[src/rtl/pio_in_edge_irq.sv]
// pio_in_edge_irq: Avalon-MM input PIO with a synchroniser, per-bit edge
// detection, a sticky edge-capture register and a maskable registered IRQ.
//   clk, reset     : clock and synchronous active-high reset
//   address        : word address (0 data, 1 reserved, 2 irq mask, 3 capture)
//   chipselect     : slave select
//   write_n        : active-low write strobe
//   writedata      : write data (bits above WIDTH ignored)
//   readdata       : registered read data, one cycle latency
//   in_port        : asynchronous external inputs
//   irq            : registered interrupt request
module pio_in_edge_irq #(
  parameter int unsigned      WIDTH            = 32,
  parameter int unsigned      SYNC_STAGES      = 2,
  parameter int unsigned      EDGE_TYPE        = 0,
  parameter int unsigned      IRQ_TYPE         = 1,
  parameter int unsigned      BIT_CLEARING     = 1,
  parameter logic [WIDTH-1:0] RESET_VALUE_MASK = '0
) (
  input  logic             clk,
  input  logic             reset,
  input  logic [1:0]       address,
  input  logic             chipselect,
  input  logic             write_n,
  input  logic [31:0]      writedata,
  output logic [31:0]      readdata,
  input  logic [WIDTH-1:0] in_port,
  output logic             irq
);

  logic [WIDTH-1:0] r_sync [SYNC_STAGES];
  logic [WIDTH-1:0] w_sync_q;
  logic [WIDTH-1:0] r_prev;
  logic [WIDTH-1:0] w_det;
  logic [WIDTH-1:0] r_cap;
  logic [WIDTH-1:0] w_clr;
  logic [WIDTH-1:0] r_mask;
  logic [2:0]       r_prime;
  logic             w_wr;
  logic [31:0]      w_rd;
  logic [31:0]      r_readdata;
  logic             r_irq;
  logic             w_unused_wd;

  assign w_wr        = chipselect & ~write_n;
  assign w_sync_q    = r_sync[SYNC_STAGES-1];
  assign readdata    = r_readdata;
  assign irq         = r_irq;
  assign w_unused_wd = ^writedata;

  always_ff @(posedge clk) begin
    if (reset) begin
      for (int unsigned k = 0; k < SYNC_STAGES; k++) r_sync[k] <= '0;
      r_prev <= '0;
    end else begin
      r_sync[0] <= in_port;
      for (int unsigned k = 1; k < SYNC_STAGES; k++) r_sync[k] <= r_sync[k-1];
      r_prev <= w_sync_q;
    end
  end

  // Priming counter: covers the cycles in which the freshly cleared
  // synchroniser fills, so inputs already high at reset raise no edge.
  always_ff @(posedge clk) begin
    if (reset) r_prime <= 3'(SYNC_STAGES + 1);
    else if (r_prime != '0) r_prime <= r_prime - 3'd1;
  end

  always_comb begin
    w_det = '0;
    if (r_prime == '0) begin
      case (EDGE_TYPE)
        0:       w_det = w_sync_q & ~r_prev;
        1:       w_det = ~w_sync_q & r_prev;
        default: w_det = w_sync_q ^ r_prev;
      endcase
    end
  end

  always_comb begin
    w_clr = '0;
    if (w_wr && address == 2'd3) begin
      if (BIT_CLEARING != 0) w_clr = writedata[WIDTH-1:0];
      else                   w_clr = '1;
    end
  end

  // New edges OR in after the clear so a coincident clear cannot drop them.
  always_ff @(posedge clk) begin
    if (reset) r_cap <= '0;
    else       r_cap <= (r_cap & ~w_clr) | w_det;
  end

  always_ff @(posedge clk) begin
    if (reset) begin
      r_mask <= (IRQ_TYPE != 0) ? RESET_VALUE_MASK : '0;
    end else if (IRQ_TYPE != 0 && w_wr && address == 2'd2) begin
      r_mask <= writedata[WIDTH-1:0];
    end
  end

  always_ff @(posedge clk) begin
    if (reset) begin
      r_irq <= 1'b0;
    end else begin
      case (IRQ_TYPE)
        1:       r_irq <= |(r_cap & r_mask);
        2:       r_irq <= |(w_sync_q & r_mask);
        default: r_irq <= 1'b0;
      endcase
    end
  end

  always_comb begin
    w_rd = '0;
    case (address)
      2'd0:    w_rd[WIDTH-1:0] = w_sync_q;
      2'd2:    w_rd[WIDTH-1:0] = r_mask;
      2'd3:    w_rd[WIDTH-1:0] = r_cap;
      default: w_rd = '0;
    endcase
  end

  always_ff @(posedge clk) begin
    if (reset) r_readdata <= '0;
    else       r_readdata <= w_rd;
  end

endmodule
[config.mk]
export PLATFORM = ihp-sg13g2
export DESIGN_NAME = pio_in_edge_irq
export DESIGN_NICKNAME = d
export VERILOG_FILES = /design/src/rtl/pio_in_edge_irq.sv
export SDC_FILE = /design/constraint.sdc
export NUM_CORES = 1
export LEC_CHECK = 0
export BUFFER_PORTS_ARGS = -buffer_cell sg13g2_buf_2
export CELL_PAD_IN_SITES_DETAIL_PLACEMENT = 1
export CELL_PAD_IN_SITES_GLOBAL_PLACEMENT = 2
export CORE_AREA = 20 20 222 266
export DETAILED_ROUTE_END_ITERATION = 7
export DIE_AREA = 0 0 242 286
export GPL_TIMING_DRIVEN = 0
export PLACE_DENSITY_LB_ADDON = 0.1
export SETUP_SLACK_MARGIN = 0.15
export SYNTH_ARGS = -nofsm -noshare
export SYNTH_HDL_FRONTEND = slang
export SYNTH_SLANG_ARGS = --single-unit
export TNS_END_PERCENT = 20
[constraint.sdc]
create_clock -name clk -period 1.88 [get_ports clk]
set_clock_uncertainty 0.1 [all_clocks]
set_input_delay 0.376 -clock clk [delete_from_list [all_inputs] [get_ports clk]]
set_output_delay 0.376 -clock clk [all_outputs]
set_load 0.1 [all_outputs]
[ihp-sg13g2_excerpts/config.mk]
# Excerpt of ihp-sg13g2/config.mk
# The design's config.mk overrides what is set with ?=.
export DONT_USE_CELLS += \
sg13g2_lgcp_1 \
sg13g2_sighold \
sg13g2_slgcp_1 \
sg13g2_dfrbp_2
export IO_PLACER_V ?= Metal2
export IO_PLACER_H ?= Metal3
export MIN_ROUTING_LAYER    ?= Metal2
export MAX_ROUTING_LAYER    ?= Metal5
[ihp-sg13g2_excerpts/tech.lef]
# Excerpt of ihp-sg13g2/lef/sg13g2_tech.lef
LAYER Metal2
  TYPE ROUTING ;
  DIRECTION VERTICAL ;
  PITCH 0.48 ;
  WIDTH 0.20 ;
END Metal2
LAYER Metal3
  TYPE ROUTING ;
  DIRECTION HORIZONTAL ;
  PITCH 0.42 ;
  WIDTH 0.20 ;
END Metal3
LAYER Metal4
  TYPE ROUTING ;
  DIRECTION VERTICAL ;
  PITCH 0.48 ;
  WIDTH 0.20 ;
END Metal4
LAYER Metal5
  TYPE ROUTING ;
  DIRECTION HORIZONTAL ;
  PITCH 0.42 ;
  WIDTH 0.20 ;
END Metal5
# Excerpt of ihp-sg13g2/lef/sg13g2_stdcell.lef
SITE CoreSite
  CLASS CORE ;
  SIZE 0.48 BY 3.78 ;
END CoreSite
[ihp-sg13g2_excerpts/setRC.tcl]
# Excerpt of ihp-sg13g2/setRC.tcl
# kohm/um and pF/um, for estimates until the routed wires are extracted.
set_layer_rc -layer Metal2 -resistance 2.53519E-03 -capacitance 1.69121E-04
set_layer_rc -layer Metal3 -resistance 1.54329E-03 -capacitance 1.82832E-04
set_layer_rc -layer Metal4 -resistance 6.31424E-04 -capacitance 1.66454E-04
set_layer_rc -layer Metal5 -resistance 6.84051E-04 -capacitance 8.57431E-05
set_wire_rc -signal -resistance 2.07259E-03 -capacitance 1.73072E-04
set_wire_rc -clock -resistance 2.48603E-03 -capacitance 1.44812E-04
[ihp-sg13g2_excerpts/cells.lib]
/* An excerpt, not the whole library; the values are those that the flow read. It holds, for a
   selection of cell families, the type with the most instances after synthesis of the first run. It
   also covers part of the worst setup path after layout of the first run. Delay tables are given
   for some arcs of that path, cut to the rows and columns near its slews and loads. Everything else
   is left out. */
/* ihp-sg13g2/lib/sg13g2_stdcell_typ_1p20V_25C.lib */
library (sg13g2_stdcell_typ_1p20V_25C) {
  delay_model : table_lookup;
  capacitive_load_unit (1,pf);
  leakage_power_unit : "1pW";
  time_unit : "1ns";
  voltage_unit : "1V";
  nom_temperature : 25;
  nom_voltage : 1.2;
  operating_conditions (sg13g2_stdcell_typ_1p20V_25C) {
    process : 1;
    temperature : 25;
    voltage : 1.2;
  }
  lu_table_template (TIMING_DELAY_7x7ds1) {
    variable_1 : input_net_transition;
    variable_2 : total_output_net_capacitance;
  }
  cell (sg13g2_a21oi_1) {
    area : 9.072;
    cell_leakage_power : 114.477;
    pin (Y) {
      direction : "output";
      function : "!((A1*A2)+B1)";
    }
    pin (A1) {
      direction : "input";
      capacitance : 0.00301392;
      rise_capacitance : 0.00298592;
      fall_capacitance : 0.00304192;
    }
    pin (A2) {
      direction : "input";
      capacitance : 0.00304949;
      rise_capacitance : 0.00309582;
      fall_capacitance : 0.00300316;
    }
    pin (B1) {
      direction : "input";
      capacitance : 0.00287829;
      rise_capacitance : 0.0029488;
      fall_capacitance : 0.00280779;
    }
  }
  cell (sg13g2_buf_1) {
    area : 7.2576;
    pin (X) {
      direction : "output";
      function : "A";
      timing () {
        related_pin : "A";
        timing_sense : positive_unate;
        timing_type : combinational;
        cell_rise (TIMING_DELAY_7x7ds1) {
          index_1 ("0.0186, 0.0966, 0.174");
          index_2 ("0.0234, 0.039, 0.0648, 0.108");
          values ( \
            "0.115315, 0.158891, 0.230819, 0.350969", \
            "0.149228, 0.192875, 0.26469, 0.385024", \
            "0.170779, 0.214343, 0.286279, 0.406452" \
          );
        }
      }
    }
    pin (A) {
      direction : "input";
      capacitance : 0.00226339;
      rise_capacitance : 0.00229273;
      fall_capacitance : 0.00223405;
    }
  }
  cell (sg13g2_buf_2) {
    area : 9.072;
    pin (X) {
      direction : "output";
      function : "A";
      timing () {
        related_pin : "A";
        timing_sense : positive_unate;
        timing_type : combinational;
        cell_rise (TIMING_DELAY_7x7ds1) {
          index_1 ("0.0186, 0.0966, 0.174");
          index_2 ("0.001, 0.0468");
          values ( \
            "0.0560683, 0.126202", \
            "0.0935084, 0.164723", \
            "0.117733, 0.190429" \
          );
        }
      }
    }
    pin (A) {
      direction : "input";
      capacitance : 0.00261926;
      rise_capacitance : 0.002663;
      fall_capacitance : 0.00257552;
    }
  }
  cell (sg13g2_dfrbpq_1) {
    area : 48.9888;
    cell_leakage_power : 510.516;
    pin (Q) {
      direction : "output";
      function : "IQ";
    }
    pin (CLK) {
      direction : "input";
      capacitance : 0.00276968;
      rise_capacitance : 0.00296935;
      fall_capacitance : 0.00253673;
    }
    pin (D) {
      direction : "input";
      capacitance : 0.00141962;
      rise_capacitance : 0.00140953;
      fall_capacitance : 0.00142972;
    }
    pin (RESET_B) {
      direction : "input";
      capacitance : 0.00508666;
      rise_capacitance : 0.00509659;
      fall_capacitance : 0.00507838;
    }
    ff (IQ,IQN) {
      clear : "RESET_B'";
      clocked_on : "CLK";
      next_state : "D";
    }
  }
  cell (sg13g2_nand2_1) {
    area : 7.2576;
    cell_leakage_power : 81.2456;
    pin (Y) {
      direction : "output";
      function : "!(A*B)";
    }
    pin (A) {
      direction : "input";
      capacitance : 0.00288593;
      rise_capacitance : 0.00292764;
      fall_capacitance : 0.00284422;
    }
    pin (B) {
      direction : "input";
      capacitance : 0.00297812;
      rise_capacitance : 0.00309603;
      fall_capacitance : 0.0028602;
    }
  }
  cell (sg13g2_nor2b_1) {
    area : 9.072;
    cell_leakage_power : 130.258;
    pin (Y) {
      direction : "output";
      function : "!(A+!B_N)";
      timing () {
        related_pin : "A";
        timing_sense : negative_unate;
        timing_type : combinational;
        cell_fall (TIMING_DELAY_7x7ds1) {
          index_1 ("0.0966, 0.174, 0.3294");
          index_2 ("0.001, 0.0234");
          values ( \
            "0.0430792, 0.119788", \
            "0.0544813, 0.15415", \
            "0.0687593, 0.205549" \
          );
        }
      }
    }
    pin (A) {
      direction : "input";
      capacitance : 0.00292348;
      rise_capacitance : 0.00299738;
      fall_capacitance : 0.00284958;
    }
    pin (B_N) {
      direction : "input";
      capacitance : 0.00226593;
      rise_capacitance : 0.00229613;
      fall_capacitance : 0.00223574;
    }
  }
}
* Cells and area after synthesis of the first run, for the excerpt's cell types
Instances and area:
- dfrbpq_1 | count 196, total area 9601.8 um^2
- nand2_1 | count 98, total area 711.2 um^2
- nor2b_1 | count 96, total area 870.9 um^2
- a21oi_1 | count 55, total area 499.0 um^2
- buf_1 | count 29, total area 210.5 um^2
- buf_2 | count 7, total area 63.5 um^2
- types not in the excerpt (17) | count 216, total area 2576.4 um^2
- all cells | count 697, total area 14533.3 um^2

* Worst setup path after layout of the first run, arc by arc
With extracted wires. A load is pins plus wire; the timer also models wire resistance, so a delay can differ from the table's value at that load.
Launch: path kind input-to-reg, input arrival 0.3760 ns
Arc by arc:
- buf_1 | arc A -> X, transitions rise -> rise, wire delay to the input 0.0000 ns, input slew 0.0001 ns, load 0.0255 pF, arc delay 0.1127 ns
- buf_2 | arc A -> X, transitions rise -> rise, wire delay to the input 0.0010 ns, input slew 0.1100 ns, load 0.0125 pF, arc delay 0.1156 ns
- buf_1 | arc A -> X, transitions rise -> rise, wire delay to the input 0.0001 ns, input slew 0.0394 ns, load 0.0267 pF, arc delay 0.1334 ns
- buf_2 | arc A -> X, transitions rise -> rise, wire delay to the input 0.0002 ns, input slew 0.1147 ns, load 0.0262 pF, arc delay 0.1381 ns
- buf_1 | arc A -> X, transitions rise -> rise, wire delay to the input 0.0007 ns, input slew 0.0649 ns, load 0.0338 pF, arc delay 0.1645 ns
- buf_1 | arc A -> X, transitions rise -> rise, wire delay to the input 0.0002 ns, input slew 0.1434 ns, load 0.0405 pF, arc delay 0.2090 ns
- buf_1 | arc A -> X, transitions rise -> rise, wire delay to the input 0.0002 ns, input slew 0.1703 ns, load 0.0658 pF, arc delay 0.2866 ns
- nor2b_1 | arc A -> Y, transitions rise -> fall, wire delay to the input 0.0034 ns, input slew 0.2721 ns, load 0.0036 pF, arc delay 0.0778 ns
At the end point: arrival time 1.6196 ns, required time 2.0270 ns, path slack 0.4074 ns

==> results_dict.tcl, run 1 <==
set metrics [dict create \
    clock_path_buffers 3 \
    dr.pass1.iters 4 \
    die_w_um 242 \
    crit_fanout 8 \
    slew_violations 0 \
    hpwl_mm 27.9 \
    tightestPinTransition_ps 373 \
    peakVddDrop_uv 6240 \
    die_area_mm2 0.0692 \
    ys_seq_area_share_pct 66.1 \
    min_period_over_period_pct 78.3 \
    p_leak_uw 1.89 \
    grt_pass1_vias 6181 \
    grt_antenna_before_repair 0 \
    period_minus_slack_ps 1470 \
    max-cap-violations 0 \
    ys_types 23 \
    overflow 0 \
    area_growth_pct 28.6 \
    fp.coreArea_mm2 0.0488 \
    power_density_mw_per_mm2 537 \
    cp.required_ps 2030 \
    min_path_type "input port to flip-flop" \
    synthesis.instances 697 \
    cts.htree.levels 5 \
    cts_setup_buffers 0 \
    root_buffer "buf_8" \
    rows 64 \
    diodes 0 \
    clk_latency_ps 380 \
    violations "max-fanout violations" \
    ioPinCount 103 \
    synthSimpleGateAreaFrac_pct 18.4 \
    dp_worst_setup_slack_ps -155 \
    crit_arrival_ps 1620 \
    synth_compound_area_share_pct 8.08 \
    tritoncts "done" \
    drive_above_1_share_pct 16.6 \
    num_vias 5562 \
    n_tap_cell 0 \
    path_clk_slew_ps 30 \
    grt_max_degree 17 \
    crit_path_frequent_cell "buf_1" \
    grt_pass1_wl_mm 50.6 \
    wl_per_cell_um 32.5 \
    fin_tns_setup_ps 0 \
    dieHeight_um 286 \
    setup_viol 0 \
    crit_chain "buf_1, buf_2, buf_1, buf_2, buf_1, buf_1, buf_1, nor2b_1" \
    worst_setup_path_end_kind "flip-flop" \
    start_util_pct 29.8 \
    syn_area_mm2 0.0145 \
    drt_first_iter_violations 158 \
    nFillCells 3363 \
    holdWs_ps 46.2 \
    ys_seq_elements 196 \
    antenna_left 0 \
    fmax_mhz 679 \
    synthXorXnorAreaFrac_pct 0 \
    crit_buf_inv 7 \
    relSlewSlack_pct 85.1 \
    routabilityCongestion 0.498 \
    wirelength_mm 35.3 \
    status "finished, violations left" \
    grt_usage_pct 6.89 \
    path_class "input port to flip-flop" \
    synth_area_per_cell_um2 20.9 \
    drv_fanout 1 \
    cts_inserted_buffers 49 \
    io_buffer_count 100 \
    synth_comb_area_leader "simple AND/OR/NAND/NOR gates" \
    synthMuxAreaShare_pct 4.00 \
    yosys_warnings 1 \
    crit_path_top_delay_cell "buf_1" \
    placed_area_mm2 0.0172 \
    mostFrequentLayoutCells "dfrbpq_1, tiehi, buf_2" \
    num-nets-final 1155 \
    cp_top_family "buffers and inverters" \
    postLayoutCoreUtil_pct 38.3 \
    clock-sinks 196 \
    layout_setup_ws_ps 407 \
    slowest_delay_ps 290 \
    rsz0062_at_grt "false" \
    drc 0 \
    postLayoutCellArea_mm2 0.0187 \
    finalHoldViolCount 0 \
    vias_per_cell 5.12 \
    cp-start-kind "input port" \
]
worst register-to-register path: stages (launching register included):
cell	delay, ps
dfrbpq_1	200
nor4_2	360
buf_2	200
buf_1	250
nand3b_1	160
nand2b_1	60
per-stage QoR:
| step | power, uW | cells |
|---|---|---|
| detailed placement | 6270 | 1034 |
| floorplan | 6080 | 892 |
| finish | 10000 | 1087 |
| CTS | 10100 | 1087 |
| global route | 10300 | 1087 |
| global placement | 6250 | 992 |
flip-flops by register name (all words and copies together), names as in the netlist:
name      count
r_sync       64
r_cap        32
r_mask       32
r_prev       32
readdata     32
r_prime       3
irq           1
path summary, 6_finish.rpt:
path / from / to / slack, ps / cells past startpoint
worst max-delay path: reset / r_sync[0][52] / 410 / 8
worst min register to register: r_sync[0][1] / r_sync[0][33] / 150 / 1
worst min-delay path: in_port[2] / r_sync[0][2] / 50 / 2
worst max register to register: r_prime[2] / r_cap[18] / 440 / 5
where the power goes:
part | internal, uW | switching [uW] | total, uW
logic | 156 | 253 | 409
registers | 5770 | 38.1 | 5810
clock network | 2530 | 1290 | 3820
total | 8460 | 1580 | 10000
synthesized netlist by cell type:
master,number,area (um2)
nand2_1,98,711
tiehi,1,7.26
nand2b_1,33,299
a21oi_2,10,145
o21ai_1,1,9.07
inv_1,3,16.3
buf_8,7,165
nor2b_1,96,871
buf_2,7,63.5
and2_1,1,9.07
nor4_1,1,10.9
a22oi_1,48,521
nand4_1,4,43.5
nand3b_1,33,419
a21oi_1,55,499
buf_1,29,210
nor3_1,1,9.07
dfrbpq_1,196,9600
nor2_1,35,254
mux2_1,32,581
nor4_2,1,21.8
buf_4,3,43.5
nor2_2,2,21.8
area by class of cell:
class                   instances  area, um2  share of cell area (%)
clock inverters                 4       21.8                   0.116
flip-flops and latches        196       9600                    51.4
inverters                       3       16.3                  0.0874
multi-input cells             451       4430                    23.7
clock buffers                  49       1500                    8.05
tie cells                     196       1420                    7.61
plain buffers                  46        483                    2.58
repair buffers                142       1210                    6.49
repair_timing:
item,in CTS,in global routing
hold buffers,0,0
gates resized for setup,0,1
setup endpoints to repair,0,2
cells by family (layout without fill, tap and decap cells):
kind of cell | count (synthesis) | count (layout)
flops | 196 | 196
buf+inv | 49 | 244
compound gates | 114 | 114
simple gates | 305 | 305
other cells | 1 | 196
mux | 32 | 32
per-layer routing:
layer | GRT usage (%) | wire length [um] | vias to the layer above
Metal1 | - | - | 3083
Metal2 | 17.5 | 19800 | 2442
Metal3 | 10.7 | 15100 | 37
Metal4 | 0.145 | 361 | 0
Metal5 | 0 | 0 | -
No activity file was read; power rests on OpenSTA's default activity.
==> inputs of run 2 (changes only) <==
- ABC_AREA: default -> 1
- CORE_AREA: 20 20 222 266 -> 20 20 223 267
- DIE_AREA: 0 0 242 286 -> 0 0 243 287
- clock period: 1.88 -> 1.32 ns (I/O delays scaled with it)
==> run 2 against run 1 <==
The flow still finishes with violations (max-fanout violations); critical endpoint is now r_mask[21]; wire length increased by 3.0%; critical path depth increased by 3; cell area increased by 7.4%; non-clock buffer count increased by 75; synthesized cell count increased by 6.5%; clock power increased by 43%; flip-flop and latch count unchanged; die area increased by 0.76%; total power increased by 45%; global-route usage increased by 0.23 points; final cell count increased by 11%.
==> results_dict.tcl, run 2 <==
set metrics [dict create \
    n_tap_cell 0 \
    power_density_mw_per_mm2 724 \
    largest_register_ffs 64 \
    postLayoutCellArea_mm2 0.0201 \
    period_minus_slack_ps 1170 \
    wirelength_mm 36.4 \
    routabilityCongestion 0.490 \
    drt_first_iter_violations 219 \
    yosys_warnings 1 \
    num-nets-final 1272 \
    crit_path_top_delay_cell "buf_2" \
    start_util_pct 29.9 \
    use_metal2_pct 18.2 \
    setup_viol 0 \
    grt_usage_pct 7.11 \
    antenna_left 0 \
    cts_inserted_buffers 49 \
    grt_max_degree 17 \
    diodes 0 \
    placed_area_mm2 0.0173 \
    dieHeight_um 287 \
    tritoncts "done" \
    holdWs_ps 17.8 \
    worst_setup_path_end_kind "flip-flop" \
    synth_top_cells_by_count "dfrbpq_1, nor2b_1, a21oi_1" \
    area_growth_pct 36.8 \
    layout_setup_ws_ps 152 \
    synthesis.instances 742 \
    clock-sinks 196 \
    ys_seq_elements 196 \
    peakVddDrop_uv 19000 \
    clock_path_buffers 3 \
    tightestPinTransition_ps 312 \
    metal3_usage_pct 11.0 \
    crit_buf_inv 7 \
    drive_above_1_share_pct 16.6 \
    p_leak_uw 1.85 \
    path_class "input port to flip-flop" \
    io_buffer_count 99 \
    max-cap-violations 0 \
    synth_area_per_cell_um2 19.8 \
    nFillCells 3304 \
    yosysTopAreaCell "dfrbpq_1" \
    ys_seq_area_share_pct 65.5 \
    cp_top_family "buffers and inverters" \
    die_w_um 243 \
    synth_most_common_cell "dfrbpq_1" \
    violations "max-fanout violations" \
    fin_tns_setup_ps 0 \
    mostFrequentLayoutCell "tiehi" \
    cp-start-kind "input port" \
    hpwl_mm 28.0 \
    min_path_type "input port to flip-flop" \
    top_register "r_sync" \
    crit_chain "buf_16, buf_2, nor2b_2, buf_4, nand2_2, buf_4, buf_4, buf_8, buf_2, o21ai_1, a21oi_1" \
    fmax_mhz 856 \
    cp.required_ps 1480 \
    grt_pass1_wl_mm 53.5 \
    syn_area_mm2 0.0147 \
    power_uw 14500 \
    vias_per_cell 5.01 \
    fp.coreArea_mm2 0.0490 \
    crit_arrival_ps 1330 \
    num_vias 6029 \
    grt_antenna_before_repair 0 \
    crit_path_frequent_cell "buf_4" \
    mostFrequentLayoutCells "tiehi, dfrbpq_1, buf_2" \
    slew_violations 0 \
    rows 64 \
    cts.htree.levels 5 \
    yosysTopAreaCellShare_pct 65.5 \
    seqCellArea_mm2 0.00960 \
    die_area_mm2 0.0697 \
    grt_pass1_vias 6742 \
    root_buffer "buf_8" \
    rsz0062_at_grt "true" \
    overflow 0 \
    multi_input_area_mm2 0.00399 \
    dr.pass1.iters 4 \
    crit_fanout 8 \
    ioPinCount 103 \
    min_period_over_period_pct 88.5 \
    drc 0 \
    relSlewSlack_pct 87.6 \
    ys.flop_type "dfrbpq_1" \
    drv_fanout 1 \
    status "finished, violations left" \
    path_clk_slew_ps 30 \
    finalHoldViolCount 0 \
    ys_types 24 \
    wl_per_cell_um 30.2 \
    clk_latency_ps 390 \
    yosys-top-cells-area "dfrbpq_1, nor2b_1, a21oi_1, o21ai_1, nand3b_1" \
    top_usage_layer "Metal2" \
    slowest_delay_ps 140 \
    metal4_usage_pct 0 \
    dp_worst_setup_slack_ps -584 \
]
run 2: changes by cell type in the layout (fill, tap and decap cells not counted), sizes merged, moves of 10 or more:
| cell | change |
|---|---|
| a21oi | +24 |
| a22oi | -24 |
| buf | +10 |
| dlygate4sd3 | +65 |
| inv | +63 |
| mux2 | -32 |
| nand2 | -41 |
| nand2b | -32 |
| nand3 | +24 |
| nor2 | -17 |
| nor2b | +11 |
| o21ai | +65 |
run 2: cell type report:
| class | count | share of cell area, % |
|---|---|---|
| sequential | 196 | 47.9 |
| multi-input combinational | 430 | 19.9 |
| timing repair buffer | 214 | 12.2 |
| clock buffer | 49 | 7.50 |
| tie | 196 | 7.09 |
| buffer | 49 | 3.54 |
| inverter | 66 | 1.80 |
| clock inverter | 4 | 0.109 |
run 2: worst paths after layout:
path	start	to	slack [ps]	depth (start not counted)
hold reg to reg	r_sync[0][2]	r_sync[0][34]	150	1
setup reg to reg	r_prime[2]	r_cap[14]	210	6
setup / recovery	address[1]	r_mask[21]	150	11
hold / removal	writedata[2]	r_mask[2]	20	3
run 2: power breakdown:
part           switching (uW)  internal (uW)
combinational             414            347
clock                    1860           3610
sequential               56.5           8230
total                    2330          12200
run 2: per-stage QoR:
stage	cells	util [%]
6_report	1204	40.9
5_1_grt	1204	40.9
4_1_cts	1199	40.7
3_5_place_dp	1082	35.3
3_3_place_gp	1036	34.7
2_1_floorplan	937	-
run 2: per-layer routing:
layer | vias to the layer above | routed length [um]
Metal5 | - | 0
Metal4 | 0 | 361
Metal3 | 47 | 15500
Metal2 | 2639 | 20500
Metal1 | 3343 | -
run 2: repair_timing:
action                     in CTS  in global routing
resized for setup              17                 15
hold buffers                   62                  3
hold endpoints to repair       61                  3
pin swaps                       1                  2
setup buffers                   2                  2
setup endpoints to repair      74                 69
run 2: cell families (layout without fill, tap and decap cells):
kind of cell           after synthesis  count (layout)  synth area share (%)
other                                1             196                0.0495
buffers and inverters              115             382                  7.30
DFF                                196             196                  65.5
AOI/OAI and AO/OA                  187             187                  12.2
and+or+nand+nor                    243             243                  15.0
run 2: worst register-to-register path, stage by stage (launching register included):
cell	delay, ps
dfrbpq_1	190
nor3_2	140
buf_8	120
buf_8	80
buf_2	140
nand3b_1	110
a21oi_1	90
==> inputs of run 3 (changes only) <==
- CORE_AREA: 20 20 223 267 -> 20 20 277 216
- DIE_AREA: 0 0 243 287 -> 0 0 297 236
- PLACE_DENSITY: default -> 0.72
- PLACE_DENSITY_LB_ADDON: 0.1 -> default
==> run 3 against run 2 <==
The flow still finishes with violations (max-fanout violations); combinational power fell by 2%; register-to-register slack hardly changed; critical path type unchanged; cell area fell by 0.64%; first-iteration DRC count shrank 20%; largest power group unchanged; wire length decreased by 2.5%; highest routed layer unchanged.
==> results_dict.tcl, run 3 (synthesized netlist as in run 2, its figures left out) <==
set metrics [dict create \
    drive_above_1_share_pct 16.8 \
    hold_depth 3 \
    wl_per_cell_um 29.6 \
    finalHoldViolCount 0 \
    dieHeight_um 236 \
    min_period_over_period_pct 91.5 \
    tightestPinTransition_ps 304 \
    mostFrequentLayoutCells "dfrbpq_1, tiehi, buf_2" \
    status "finished, violations left" \
    drc 0 \
    cp-start-kind "input port" \
    max-cap-violations 0 \
    fp.coreArea_mm2 0.0495 \
    dr_wl_metal3_mm 16.3 \
    ioPinCount 103 \
    ff2ff_path_depth 6 \
    peakVddDrop_uv 6330 \
    crit_fanout 8 \
    routabilityCongestion 0.492 \
    wl_metal4_um 467 \
    rsz0062_at_grt "true" \
    area_growth_pct 35.9 \
    dr.pass1.iters 4 \
    path_class "input port to flip-flop" \
    wl_metal2_mm 18.7 \
    wirelength_mm 35.5 \
    grt_antenna_before_repair 0 \
    p_leak_uw 1.87 \
    n_tap_cell 0 \
    swShare_pct 15.9 \
    nFillCells 3371 \
    antenna_left 0 \
    top_register "r_sync" \
    clock-sinks 196 \
    num_vias 6029 \
    num-nets-final 1267 \
    die_w_um 297 \
    clkPwrFrac_pct 37.6 \
    fmax_mhz 828 \
    fin_tns_setup_ps 0 \
    grt_max_degree 17 \
    dp_worst_setup_slack_ps -605 \
    relSlewSlack_pct 87.9 \
    ff2ff_setup_slack_ps 210 \
    hp-start "writedata[22]" \
    path_clk_slew_ps 30 \
    diodes 0 \
    cp.required_ps 1470 \
    min_to "r_mask[22]" \
    switching_power_uw 2310 \
    clk_latency_ps 380 \
    grt_pass1_vias 6663 \
    hpwl_mm 27.5 \
    power_frac_seq_pct 57.2 \
    drv_fanout 1 \
    clock_path_buffers 3 \
    vias_per_cell 5.03 \
    tritoncts "done" \
    drt_first_iter_violations 175 \
    slew_violations 0 \
    min_path_type "input port to flip-flop" \
    grt_pass1_wl_mm 51.5 \
    crit_arrival_ps 1360 \
    largest_register_ffs 64 \
    r2r_end "r_cap[25]" \
    period_minus_slack_ps 1210 \
    die_area_mm2 0.0701 \
    root_buffer "buf_8" \
    intPower_uw 12200 \
    grt_usage_pct 6.68 \
    rows 51 \
    start_util_pct 29.6 \
    worst_setup_path_end_kind "flip-flop" \
    cts.htree.levels 5 \
    cts_inserted_buffers 49 \
    postLayoutCoreUtil_pct 40.3 \
    pwr-share-comb_pct 5.2 \
    reg2reg_from "r_prime[2]" \
    layout_setup_ws_ps 112 \
    overflow 0 \
    violations "max-fanout violations" \
    io_buffer_count 99 \
    setup_viol 0 \
    power_density_mw_per_mm2 727 \
]
run 3: how the worst max path moves through the flow:
| stage | end | slack, ps | cells past startpoint | from |
|---|---|---|---|---|
| 6_report | r_mask[11] | 110 | 11 | address[1] |
| 4_1_cts | r_cap[21] | 100 | 6 | r_prime[2] |
| 3_3_place_gp | readdata[20] | -50 | 5 | address[0] |
| 5_1_grt | readdata[17] | 90 | 8 | address[1] |
| 3_5_place_dp | r_mask[7] | -600 | 11 | address[1] |
| 2_1_floorplan | r_cap[10] | 250 | 7 | address[1] |
run 3: worst max-delay path: stages:
cell and delay [ps]:
buf_16 50, buf_2 120, nor2b_2 140, buf_4 120, nand2_2 40, buf_4 80
buf_4 120, buf_8 100, buf_2 140, o21ai_1 130, a21oi_1 50
run 3: area by class of cell:
class	count	area [um2]	area share, %
Sequential cell	196	9600	48.2
Multi-Input combinational cell	430	3990	20.0
Inverter	66	361	1.81
Buffer	49	709	3.56
Clock inverter	4	21.8	0.109
Tie cell	196	1420	7.14
Timing Repair Buffer	209	2330	11.7
Clock buffer	49	1500	7.54
run 3: per-stage QoR:
step | power [uW] | instances | hold WS, ps | area (um2)
finish | 14500 | 1199 | 27.7 | 19900
global route | 14900 | 1199 | 7.30 | 19900
CTS | 14600 | 1193 | 1.18 | 19800
detailed placement | 8980 | 1082 | 149 | 17300
global placement | 8940 | 1036 | 148 | 17000
floorplan | 8710 | 937 | 146 | 16100
run 3: power groups by stage:
stage,combinational (uW),clock [uW],sequential (uW)
floorplan,320,0,8390
global placement,577,0,8360
detailed placement,622,0,8360
CTS,732,5540,8290
global route,824,5760,8300
finish,746,5450,8290
run 3: routing by layer:
layer   vias up  GRT usage, %  share of wire, %
Metal4        0        0.0311               1.3
Metal5        -             0                 0
Metal3       55          11.4                46
Metal1     3328             -                 -
Metal2     2646          15.8                53
run 3: what timing repair did:
item | CTS | global route
resized for setup | 18 | 9
hold buffers | 55 | 6
endpoints found under the setup margin | 83 | 107
setup buffers | 3 | 0
hold endpoints to repair | 54 | 6
pin swaps | 1 | 2
